==> config.mk <==
export PLATFORM = asap7
export DESIGN_NAME = decimator4x_flat
export DESIGN_NICKNAME = d
export VERILOG_FILES = /design/src/rtl/decimator4x_if.sv /design/src/rtl/decimator4x.sv /design/src/flat_wrapper.sv
export SDC_FILE = /design/constraint.sdc
export NUM_CORES = 1
export LEC_CHECK = 0
export BUFFER_PORTS_ARGS = -buffer_cell BUFx3_ASAP7_75t_R
export CORE_MARGIN = 1
export CORE_UTILIZATION = 35
export CORNER = TC
export CTS_CLUSTER_SIZE = 10
export DETAILED_ROUTE_END_ITERATION = 8
export GPL_ROUTABILITY_DRIVEN = 0
export SYNTH_ARGS = -nofsm -noshare
export SYNTH_HDL_FRONTEND = slang
export SYNTH_SLANG_ARGS = --single-unit
==> constraint.sdc <==
# times in ps, capacitances in fF
create_clock -name clock -period 1981 [get_ports clock]
set_clock_uncertainty 20 [all_clocks]
set_input_delay 297.15 -clock clock [delete_from_list [all_inputs] [get_ports clock]]
set_output_delay 297.15 -clock clock [all_outputs]
set_load 5 [all_outputs]
==> src/rtl/decimator4x_if.sv <==
`default_nettype none
// +----------------------------------------------------------------------+
// | Module   : decimator4x_if                                            |
// | Purpose  : Sample-stream bundle between the 192 kHz and 48 kHz sides  |
// | Revision : 1.0                                                        |
// +----------------------------------------------------------------------+
interface decimator4x_if;
  logic               clken4x;
  logic               clkenout;
  logic signed [17:0] xkin;
  logic signed [17:0] ykout;
  logic               ykvalid;
  logic               phaseerr;

  modport master (
    output clken4x,
    output clkenout,
    output xkin,
    input  ykout,
    input  ykvalid,
    input  phaseerr
  );

  modport slave (
    input  clken4x,
    input  clkenout,
    input  xkin,
    output ykout,
    output ykvalid,
    output phaseerr
  );
endinterface
`default_nettype wire

==> src/rtl/decimator4x.sv <==
`default_nettype none
// +----------------------------------------------------------------------+
// | Module   : decimator4x                                               |
// | Purpose  : 4:1 boxcar-average decimator, 18-bit signed, 4xFs -> Fs   |
// | Revision : 1.0                                                        |
// +----------------------------------------------------------------------+
module decimator4x (
  input  wire logic     clock,
  input  wire logic     reset,
  decimator4x_if.slave  bus
);

  localparam logic [2:0] c_WIN_LEN = 3'd4;
  localparam logic [2:0] c_CNT_MAX = 3'd7;

  logic signed [17:0] r_h0;
  logic signed [17:0] r_h1;
  logic signed [17:0] r_h2;
  logic signed [17:0] r_h3;
  logic signed [19:0] r_sum;
  logic signed [17:0] r_y;
  logic               r_valid;
  logic               r_err;
  logic               r_seen;
  logic [2:0]         r_cnt;

  logic signed [19:0] w_xk_ext;
  logic signed [19:0] w_h3_ext;
  logic signed [19:0] w_sum;
  logic signed [17:0] w_y;
  logic               w_misaligned;
  logic [2:0]         w_cnt_next;

  assign w_xk_ext = {{2{bus.xkin[17]}}, bus.xkin};
  assign w_h3_ext = {{2{r_h3[17]}}, r_h3};

  // Running sum of the history as it will stand after this edge's shift.
  always_comb begin
    w_sum = r_sum;
    if (bus.clken4x) begin
      w_sum = r_sum + w_xk_ext - w_h3_ext;
    end
  end

  // (s + 2) >>> 2 == floor(s / 4) + s[1]; the +1 can never overflow since
  // the sum only reaches 4*131071 with s[1] clear.
  assign w_y = w_sum[19:2] + {17'd0, w_sum[1]};

  assign w_misaligned = r_seen && (r_cnt != c_WIN_LEN);

  always_comb begin
    w_cnt_next = r_cnt;
    if (bus.clkenout) begin
      w_cnt_next = bus.clken4x ? 3'd1 : 3'd0;
    end else if (bus.clken4x && (r_cnt != c_CNT_MAX)) begin
      w_cnt_next = r_cnt + 3'd1;
    end
  end

  always_ff @(posedge clock) begin
    if (!reset) begin
      r_h0    <= '0;
      r_h1    <= '0;
      r_h2    <= '0;
      r_h3    <= '0;
      r_sum   <= '0;
      r_y     <= '0;
      r_valid <= 1'b0;
      r_err   <= 1'b0;
      r_seen  <= 1'b0;
      r_cnt   <= '0;
    end else begin
      if (bus.clken4x) begin
        r_h0 <= bus.xkin;
        r_h1 <= r_h0;
        r_h2 <= r_h1;
        r_h3 <= r_h2;
      end
      r_sum   <= w_sum;
      r_cnt   <= w_cnt_next;
      r_valid <= bus.clkenout;
      if (bus.clkenout) begin
        r_y    <= w_y;
        r_seen <= 1'b1;
        if (w_misaligned) begin
          r_err <= 1'b1;
        end
      end
    end
  end

  assign bus.ykout    = r_y;
  assign bus.ykvalid  = r_valid;
  assign bus.phaseerr = r_err;

endmodule
`default_nettype wire
==> src/flat_wrapper.sv <==
// flat-port wrapper written by rule: the top's interface ports become plain ports
module decimator4x_flat 
  (clock, reset, bus_clken4x, bus_clkenout, bus_xkin, bus_ykout, bus_ykvalid, bus_phaseerr);
  decimator4x_if bus_i ();
  input  wire logic clock;
  input  wire logic reset;
  input wire logic [$bits(bus_i.clken4x)-1:0] bus_clken4x;
  input wire logic [$bits(bus_i.clkenout)-1:0] bus_clkenout;
  input wire logic [$bits(bus_i.xkin)-1:0] bus_xkin;
  output wire logic [$bits(bus_i.ykout)-1:0] bus_ykout;
  output wire logic [$bits(bus_i.ykvalid)-1:0] bus_ykvalid;
  output wire logic [$bits(bus_i.phaseerr)-1:0] bus_phaseerr;
  assign bus_i.clken4x = bus_clken4x;
  assign bus_i.clkenout = bus_clkenout;
  assign bus_i.xkin = bus_xkin;
  assign bus_ykout = bus_i.ykout;
  assign bus_ykvalid = bus_i.ykvalid;
  assign bus_phaseerr = bus_i.phaseerr;
  decimator4x u_core (.clock(clock), .reset(reset), .bus(bus_i));
endmodule
==> results_dict.tcl, run 1 <==
set metrics [dict create \
    outcome "completed" \
    synth_fa_ha_area_share_pct 5.89 \
    initialDrtViolationCount 213 \
    hp-class "register to register" \
    final_cell_area_um2 107 \
    leakagePower_uw 0.0838 \
    viasPerCell 6.91 \
    critPathSlowestCell "BUFx3" \
    crit_end "u_core.bus.ykout[17]" \
    path_cells "BUFx3 > INVx3 > BUFx3 > AOI211x1 > OR4x1 > OR4x1 > OR5x1 > OR5x1 > OR4x1 > XNOR2x1 > OA21x2" \
    period_share_pct 44.7 \
    worst_ep_arrival_time_ps 937 \
    pin_count 42 \
    area_growth_pct 10.6 \
    seq_area_frac_synth_pct 34.9 \
    crit_required_ps 2032 \
    worstRegToRegCells 14 \
    antennaDiodeCount 0 \
    rsz0062_at_grt "false" \
    slew_headroom_pct 33.0 \
    cp-start-kind "primary input" \
    worst_slew_pin_slew_ps 214 \
    vias 6162 \
    crit_top_cell "OR4x1" \
    ctsHoldBuffers 0 \
    drv_slew 0 \
    worstReg2RegStart "u_core.r_sum[1]" \
    async_reset_ff_share_pct 0 \
    dpl_worst_slack_ps 1036 \
    dr.pass1.iters 4 \
    hold_viol 0 \
    synth_fp_nets 775 \
    wl_um 1740 \
    rows 61 \
    power_uw 316 \
    die_h_um 18.6 \
    synth-seq-cells 116 \
    power_density_nw_per_um2 2940 \
    crit_cells 11 \
    synth_flop_cell "DFFHQNx1" \
    end_kind "register" \
    dieArea_um2 348 \
    synthCells 734 \
    synth_cell_types 35 \
    ir_drop_mv 0.920 \
    grt_pass1_wl_um 2820 \
    fin_ws_ps 1095 \
    drv_cap 0 \
    htreeDepth 4 \
    start_util_pct 35.5 \
    cpLargestDelayFamily "simple AND/OR/NAND/NOR gates" \
    insertion_delay_ps 84 \
    clockBufferDepth 2 \
    synth.avg_cell_area_um2 0.132 \
    grt.total_usage_pct 6.37 \
    netlist.top_cell.by_area "DFFHQNx1" \
    path_max_fanout 51 \
    drc 0 \
    r2r_setup_slack_ps 1294 \
    fmax_mhz 1130 \
    crit_start "bus_clken4x" \
    synth-compound-area-share_pct 23.9 \
    clockRootBuffer "BUFx4" \
    multi_input_area_um2 56.2 \
    fillers 1316 \
    setup-tns-final_ps 0 \
    final_nets 800 \
    finalSetupViolCount 0 \
    synth_comb_area_leader "compound AO/OA/AOI/OAI gates" \
    cts_inserted_buffers 17 \
    synth.top_cell.area_share_pct 34.9 \
    netlist_area_um2 97.0 \
    cts_setup_buffers 0 \
    synth-xor-area-share_pct 7.30 \
    reg2reg_to "u_core.bus.ykout[17]" \
    critPathKind "primary input to register" \
    slowest_delay_ps 87 \
    cts_sinks 116 \
    port_buffers 41 \
    drtAntennaViolNets 0 \
    die_w_um 18.6 \
    wl_per_cell_um 1.95 \
    core_region_area_um2 273 \
    hpwl_um 1230 \
    clk_pin_slew_ps 14 \
    synth-simple-area-share_pct 20.9 \
    cts_tree "done" \
    grt-ovfl-total 0 \
    critPathBufInv 3 \
    grt_pass1_vias 5716 \
    grt_start_max_net_pins 89 \
    synth_area_leaders "DFFHQNx1 (35%), OA211x2 (10%), NAND2x1 (8.3%), INVx1 (4.4%), AND2x2 (4.3%)" \
    seq_area_um2 33.8 \
    dpl_cell_area_um2 102 \
    ys.warnings.count 1 \
    post_cts_resized 0 \
    drive_gt1_share_pct 39.2 \
    period_minus_slack_ps 886 \
]
[registers in the layout, summed over array words and instances (netlist names)]
register,flops
u_core.r_h2,18
u_core.bus.ykvalid,1
u_core.r_h0,18
u_core.r_cnt,3
u_core.r_h1,18
u_core.bus.phaseerr,1
u_core.bus.ykout,18
u_core.r_seen,1
u_core.r_h3,18
u_core.r_sum,20
[placed cells by master, fill, tap and decap left out, types with 8 or more instances in the layout]
cell type,n
DFFHQNx1,116
INVx1,96
NAND2x1,92
OA211x2,86
AND2x2,48
BUFx3,42
NOR2x1,24
XOR2x2,21
XNOR2x2,21
OR3x1,21
FAx1,19
BUFx10,19
AO21x1,18
OA21x2,17
MAJx2,14
AO22x1,13
OAI21x1,9
AND3x1,8
AOI21x1,8
[final cells by class]
type                       instances  share of cell area [%]
inverter                          97                    3.98
tap                              122                    3.31
multi-input combinational        484                    52.4
clock inverter                     4                   0.299
timing repair buffer              43                    3.56
sequential                       116                    31.5
clock buffer                      26                    4.92
[synthesized netlist by cell type, types with 5 or more instances]
master,instances
MAJx2,14
OA21x2,17
NOR3x1,6
AO32x1,5
AO21x1,18
AND3x1,8
OR3x1,21
OR4x1,6
AOI211x1,5
INVx1,97
OA211x2,86
OR2x2,7
OAI21x1,9
AO22x1,13
AO221x1,5
AO211x2,6
AO31x2,7
DFFHQNx1,116
NAND2x1,92
BUFx2,37
NOR2x1,24
AOI21x1,8
XOR2x2,21
XNOR2x2,21
AND2x2,48
FAx1,19
[worst min-delay path by stage]
| stage | startpoint | to | slack [ps] | cells after the start |
|---|---|---|---|---|
| floorplan | u_core.bus.ykout[4] | u_core.bus.ykout[4] | 30 | 1 |
| global placement | u_core.bus.ykout[4] | u_core.bus.ykout[4] | 33 | 1 |
| detailed placement | u_core.bus.ykout[4] | u_core.bus.ykout[4] | 33 | 1 |
| global route | u_core.bus.ykout[4] | u_core.bus.ykout[4] | 34 | 1 |
| finish | u_core.bus.ykout[4] | u_core.bus.ykout[4] | 33 | 1 |
| CTS | u_core.bus.ykout[4] | u_core.bus.ykout[4] | 33 | 1 |
[metal layers]
metal  global-route usage (%)  share of wire, %  wire length (µm)  vias to the layer above
M4                       1.83               4.4                76                       47
M1                          -                 -                 -                     2505
M7                          0                 0                 0                        -
M3                       12.6                49               858                      173
M2                       15.1                44               769                     3434
M6                          0              0.17                 3                        0
M5                       1.52               1.8                31                        3
[stage by stage]
stage                     hold WS [ps]  utilization, %  cells
after floorplan                   30.5               -    734
after global placement            33.3            37.3    862
after detailed placement          32.8            37.3    862
after CTS                         32.9            39.3    892
after global routing              33.8            39.3    892
final                             33.1            39.3    892
[power breakdown]
| part | switching [µW] | total (µW) | internal (µW) |
|---|---|---|---|
| logic | 73.0 | 141 | 68.0 |
| clock network | 29.9 | 85.5 | 55.6 |
| registers | 6.29 | 88.9 | 82.6 |
[logic make-up (layout without fill, tap and decap cells)]
family / Yosys count / count (layout)
buf+inv: 134 / 170
simple gates: 222 / 222
fa+ha+maj: 33 / 33
compound gates: 185 / 185
flops: 116 / 116
xor+xnor: 44 / 44
(Power assumes the default switching activity.)
==> run 2: changes to the inputs <==
- clock period: 1981 -> 910 ps (I/O delays scaled with it)
==> run 2 against run 1 <==
Clock power is 130% higher. Critical path depth is 3 higher. Global-route usage is 0.059 points lower. Non-clock buffer count stayed put. Utilization is 0.17 points higher. Cell count is 0.22% higher. Via count is 0.76% higher. Wire length is 0.12% higher. Critical path type is now register to register. Largest power group unchanged.
==> results_dict.tcl, run 2 (same netlist as run 1, synthesis figures left out) <==
set metrics [dict create \
    outcome "completed" \
    clock_power_share_pct 28.5 \
    post_cts_resized 0 \
    worst_ep_arrival_time_ps 747 \
    power_switching_uw 238 \
    worst_slew_pin_slew_ps 203 \
    path_cells "INVx1 > FAx1 > INVx1 > FAx1 > MAJx2 > MAJx2 > OA211x2 > OR3x1 > OR4x1 > OR5x1 > OR5x1 > OR4x1 > XNOR2x1 > OA21x2" \
    area_growth_pct 11.1 \
    hp-class "register to register" \
    period_share_pct 75.8 \
    critPathBufInv 2 \
    seq_area_um2 33.8 \
    drtAntennaViolNets 0 \
    dpl_cell_area_um2 102 \
    initialDrtViolationCount 134 \
    final_cell_area_um2 108 \
    start_util_pct 35.5 \
    wl_um 1740 \
    largest_reg_flops 20 \
    slew_headroom_pct 36.5 \
    fmax_mhz 1450 \
    clockBufferDepth 2 \
    final_cell_mix "DFFHQNx1 (116), INVx1 (96), NAND2x1 (92)" \
    hold_viol 0 \
    dr.pass1.iters 4 \
    htreeDepth 4 \
    grt.total_usage_pct 6.31 \
    port_buffers 41 \
    mostFrequentLayoutCell "DFFHQNx1" \
    drv_cap 0 \
    power_density_nw_per_um2 6490 \
    pin_count 42 \
    ir_drop_mv 2.34 \
    layoutNonFillerInstCount 894 \
    period_minus_slack_ps 690 \
    grt-ovfl-total 0 \
    leakagePower_uw 0.0845 \
    rsz0062_at_grt "false" \
    fillers 1293 \
    core_region_area_um2 273 \
    critPathKind "register to register" \
    grt_start_max_net_pins 89 \
    setup-tns-final_ps 0 \
    cts_sinks 116 \
    cp-start-kind "register" \
    clk_pin_slew_ps 14 \
    dp.cells 862 \
    switching_share_pct 34.1 \
    cpLargestDelayFamily "simple AND/OR/NAND/NOR gates" \
    path_max_fanout 6 \
    cts_setup_buffers 0 \
    largest_register "u_core.r_sum" \
    multi_input_area_um2 56.2 \
    wl_per_cell_um 1.95 \
    drive_gt1_share_pct 39.4 \
    critPathSlowestCell "FAx1" \
    intPower_uw 461 \
    cts_inserted_buffers 17 \
    final_nets 800 \
    ctsHoldBuffers 0 \
    holdWs_ps 32.3 \
    insertion_delay_ps 84 \
    hpwl_um 1230 \
    end_kind "register" \
    rows 61 \
    grt_pass1_wl_um 2790 \
    pwr-share-comb_pct 43.9 \
    clockRootBuffer "BUFx4" \
    seq_power_share_pct 27.6 \
    die_h_um 18.6 \
    cts_tree "done" \
    dieArea_um2 348 \
    vias 6209 \
    slowest_delay_ps 91 \
    finalSetupViolCount 0 \
    grt_pass1_vias 5616 \
    drc 0 \
    antennaDiodeCount 0 \
    crit_required_ps 967 \
    die_w_um 18.6 \
    viasPerCell 6.95 \
    drv_slew 0 \
]
## run 2: per-stage QoR
stage | util [%] | setup slack (ps) | total power [µW]
4_1_cts | 39.5 | 221 | 703
2_1_floorplan | - | 205 | 469
3_3_place_gp | 37.3 | 146 | 505
5_1_grt | 39.5 | 199 | 723
3_5_place_dp | 37.3 | 142 | 505
6_report | 39.5 | 220 | 700
## run 2: worst reg2reg max path, stage delays in order, from the launching register on
cell      delay, ps
DFFHQNx1         55
INVx1            20
FAx1             91
INVx1            35
FAx1             31
MAJx2            36
MAJx2            40
OA211x2          37
OR3x1            37
OR4x1            52
OR5x1            67
OR5x1            65
OR4x1            51
XNOR2x1          24
OA21x2           24
## run 2: power by group through the flow
stage	combinational [µW]	sequential, µW	clock [µW]
detailed placement	307	198	0
finish	307	193	199
global placement	306	198	0
CTS	308	194	202
global route	322	194	206
floorplan	273	196	0
## run 2: layout make-up
| cell class | count | area share, % |
|---|---|---|
| clock buffer | 30 | 5.45 |
| clock inverter | 2 | 0.162 |
| timing repair buffer | 43 | 3.54 |
| tap | 122 | 3.30 |
| inverter | 97 | 3.96 |
| multi-input combinational | 484 | 52.2 |
| sequential | 116 | 31.4 |
## run 2: final timing paths
| kind | start | end | slack (ps) | cells past startpoint |
|---|---|---|---|---|
| worst max register to register | u_core.r_sum[1] | u_core.bus.ykout[17] | 220 | 14 |
| worst min-delay path | u_core.bus.ykout[4] | u_core.bus.ykout[4] | 32 | 1 |
| worst max-delay path | u_core.r_sum[1] | u_core.bus.ykout[17] | 220 | 14 |
| worst min register to register | u_core.bus.ykout[4] | u_core.bus.ykout[4] | 32 | 1 |
## run 2: metal layers
metal	wire length, µm	global-route usage [%]
M3	847	12.2
M2	764	15.1
M6	0	0
M5	40	2.04
M4	88	1.59
M7	0	0
==> run 3: changes to the inputs <==
- clock period: 910 -> 570 ps (I/O delays scaled with it)
==> run 3 against run 2 <==
The run now ends with setup timing unresolved. Flip-flop and latch count did not move. Cell count rose by 9.1%. Maximum frequency rose by 18%. Critical path depth did not move. Sequential power rose by 60%. Clock power rose by 87%. Global-route usage rose by 0.11 points. Cell area rose by 8.0%. Utilization rose by 3.2 points. Sequential share of layout area fell by 2.3 points. Critical endpoint unchanged.
==> results_dict.tcl, run 3 (same netlist as run 1, synthesis figures left out) <==
set metrics [dict create \
    worst_ep_arrival_time_ps 643 \
    crit_required_ps 626 \
    vias 6462 \
    fin_ws_ps -16.8 \
    clockRootBuffer "BUFx4" \
    worst_slew_pin_slew_ps 218 \
    clockBufferDepth 2 \
    drive_gt1_share_pct 45.4 \
    power_density_nw_per_um2 10900 \
    slowest_delay_ps 59 \
    cp-start-kind "register" \
    dp.cells 938 \
    period_minus_slack_ps 587 \
    cts_inserted_buffers 17 \
    clk_pin_slew_ps 16 \
    largest_register "u_core.r_sum" \
    mostFrequentLayoutCell "BUFx3" \
    grt-busiest-layer "M2" \
    die_h_um 18.6 \
    layoutNonFillerInstCount 975 \
    rows 61 \
    end_kind "register" \
    wl_per_cell_um 1.81 \
    grt_pass1_vias 5988 \
    core_region_area_um2 273 \
    cts_tree "done" \
    cts_sinks 116 \
    ir_drop_mv 3.98 \
    path_cells "INVx2 > FAx1 > INVx1 > FAx1 > MAJx2 > MAJx2 > XNOR2x2 > AO211x2 > OR4x1 > OR5x1 > OR5x1 > OR4x1 > XNOR2x1 > OA21x2" \
    start_util_pct 35.5 \
    hp-class "primary input to register" \
    grt_pass1_wl_um 2870 \
    final_cell_mix "BUFx3 (120), DFFHQNx1 (116), INVx1 (95)" \
    ctsHoldBuffers 0 \
    largest_reg_flops 20 \
    pin_count 42 \
    area_growth_pct 20.0 \
    outcome "complete, but fails checks" \
    grt_util_m4_pct 1.64 \
    grt_start_max_net_pins 89 \
    grt_use_m2_pct 15.0 \
    hold_viol 0 \
    critPathSlowestCell "OR5x1" \
    utilization_pct 42.6 \
    grt_use_m3_pct 12.7 \
    dieArea_um2 348 \
    wl_um 1760 \
    slew_headroom_pct 32.0 \
    fmax_mhz 1700 \
    grt.total_usage_pct 6.41 \
    final_cell_area_um2 116 \
    hpwl_um 1310 \
    power_uw 1270 \
    rsz0062_at_grt "true" \
    port_buffers 41 \
    viasPerCell 6.63 \
    die_w_um 18.6 \
    drc 0 \
    final_nets 881 \
    violations "setup timing" \
    path_max_fanout 4 \
    period_share_pct 103 \
    leakagePower_uw 0.0965 \
    finalSetupViolCount 6 \
    critPathKind "register to register" \
    antennaDiodeCount 0 \
    drv_slew 0 \
    insertion_delay_ps 87 \
    dpl_cell_area_um2 108 \
    drv_cap 0 \
    grt-ovfl-total 0 \
    dr.pass1.iters 4 \
    initialDrtViolationCount 147 \
    drtAntennaViolNets 0 \
    htreeDepth 4 \
]
## run 3: cell count changes in the layout (fill, tap and decap cells not counted), sizes merged
cell     delta
BUF        +77
CKINVDC     +1
INV         +3
## run 3: what timing repair did
action / CTS / global route
pin swaps: 7 / 6
setup buffers: 2 / 3
gates resized for setup: 1 / 3
setup endpoints to repair: 7 / 7
## run 3: worst max-delay path, delay by kind of cell, from the launching register on
family          cells  cell delay, ps
simple gates        4             200
flops               1              57
buf+inv             2              36
xor+xnor            2              63
compound gates      2              50
fa+ha+maj           4             151
## run 3: final timing paths
check,startpoint,end,slack [ps],depth (start not counted)
max,u_core.r_sum[1],u_core.bus.ykout[17],-17,14
min,bus_xkin[10],u_core.r_h0[10],9,2
max reg2reg,u_core.r_sum[1],u_core.bus.ykout[17],-17,14
min reg2reg,u_core.bus.ykout[4],u_core.bus.ykout[4],33,1
## run 3: layer usage
metal  wire length [µm]  share of wire [%]
M7                    0                  0
M6                    0                  0
M5                   44                2.5
M4                   80                4.5
M3                  879                 50
M2                  755                 43
## run 3: cell type report
type	count	area [µm²]
repair buffers	124	11.1
fillers	1334	157
flip-flops and latches	116	33.8
clock buffers	26	6.60
clock inverters	6	0.816
inverters	97	4.29
multi-input cells	484	56.3
well taps	122	3.56
## run 3: report_power, final
group / total (µW) / leakage (µW) / switching [µW] / internal, µW
combinational: 586 / 0.0592 / 272 / 313
clock: 373 / 0.0110 / 117 / 256
sequential: 309 / 0.0262 / 21.8 / 287
total: 1270 / 0.0965 / 411 / 856
## run 3: through the flow
step / hold WS [ps] / setup WS [ps] / TNS (ps)
CTS: 6.52 / -17.3 / -53.7
finish: 8.99 / -16.8 / -53.9
global route: 4.18 / -32.8 / -161
detailed placement: 33.1 / -60.9 / -363
global placement: 32.4 / -58.2 / -345
floorplan: 30.5 / -73.9 / -394
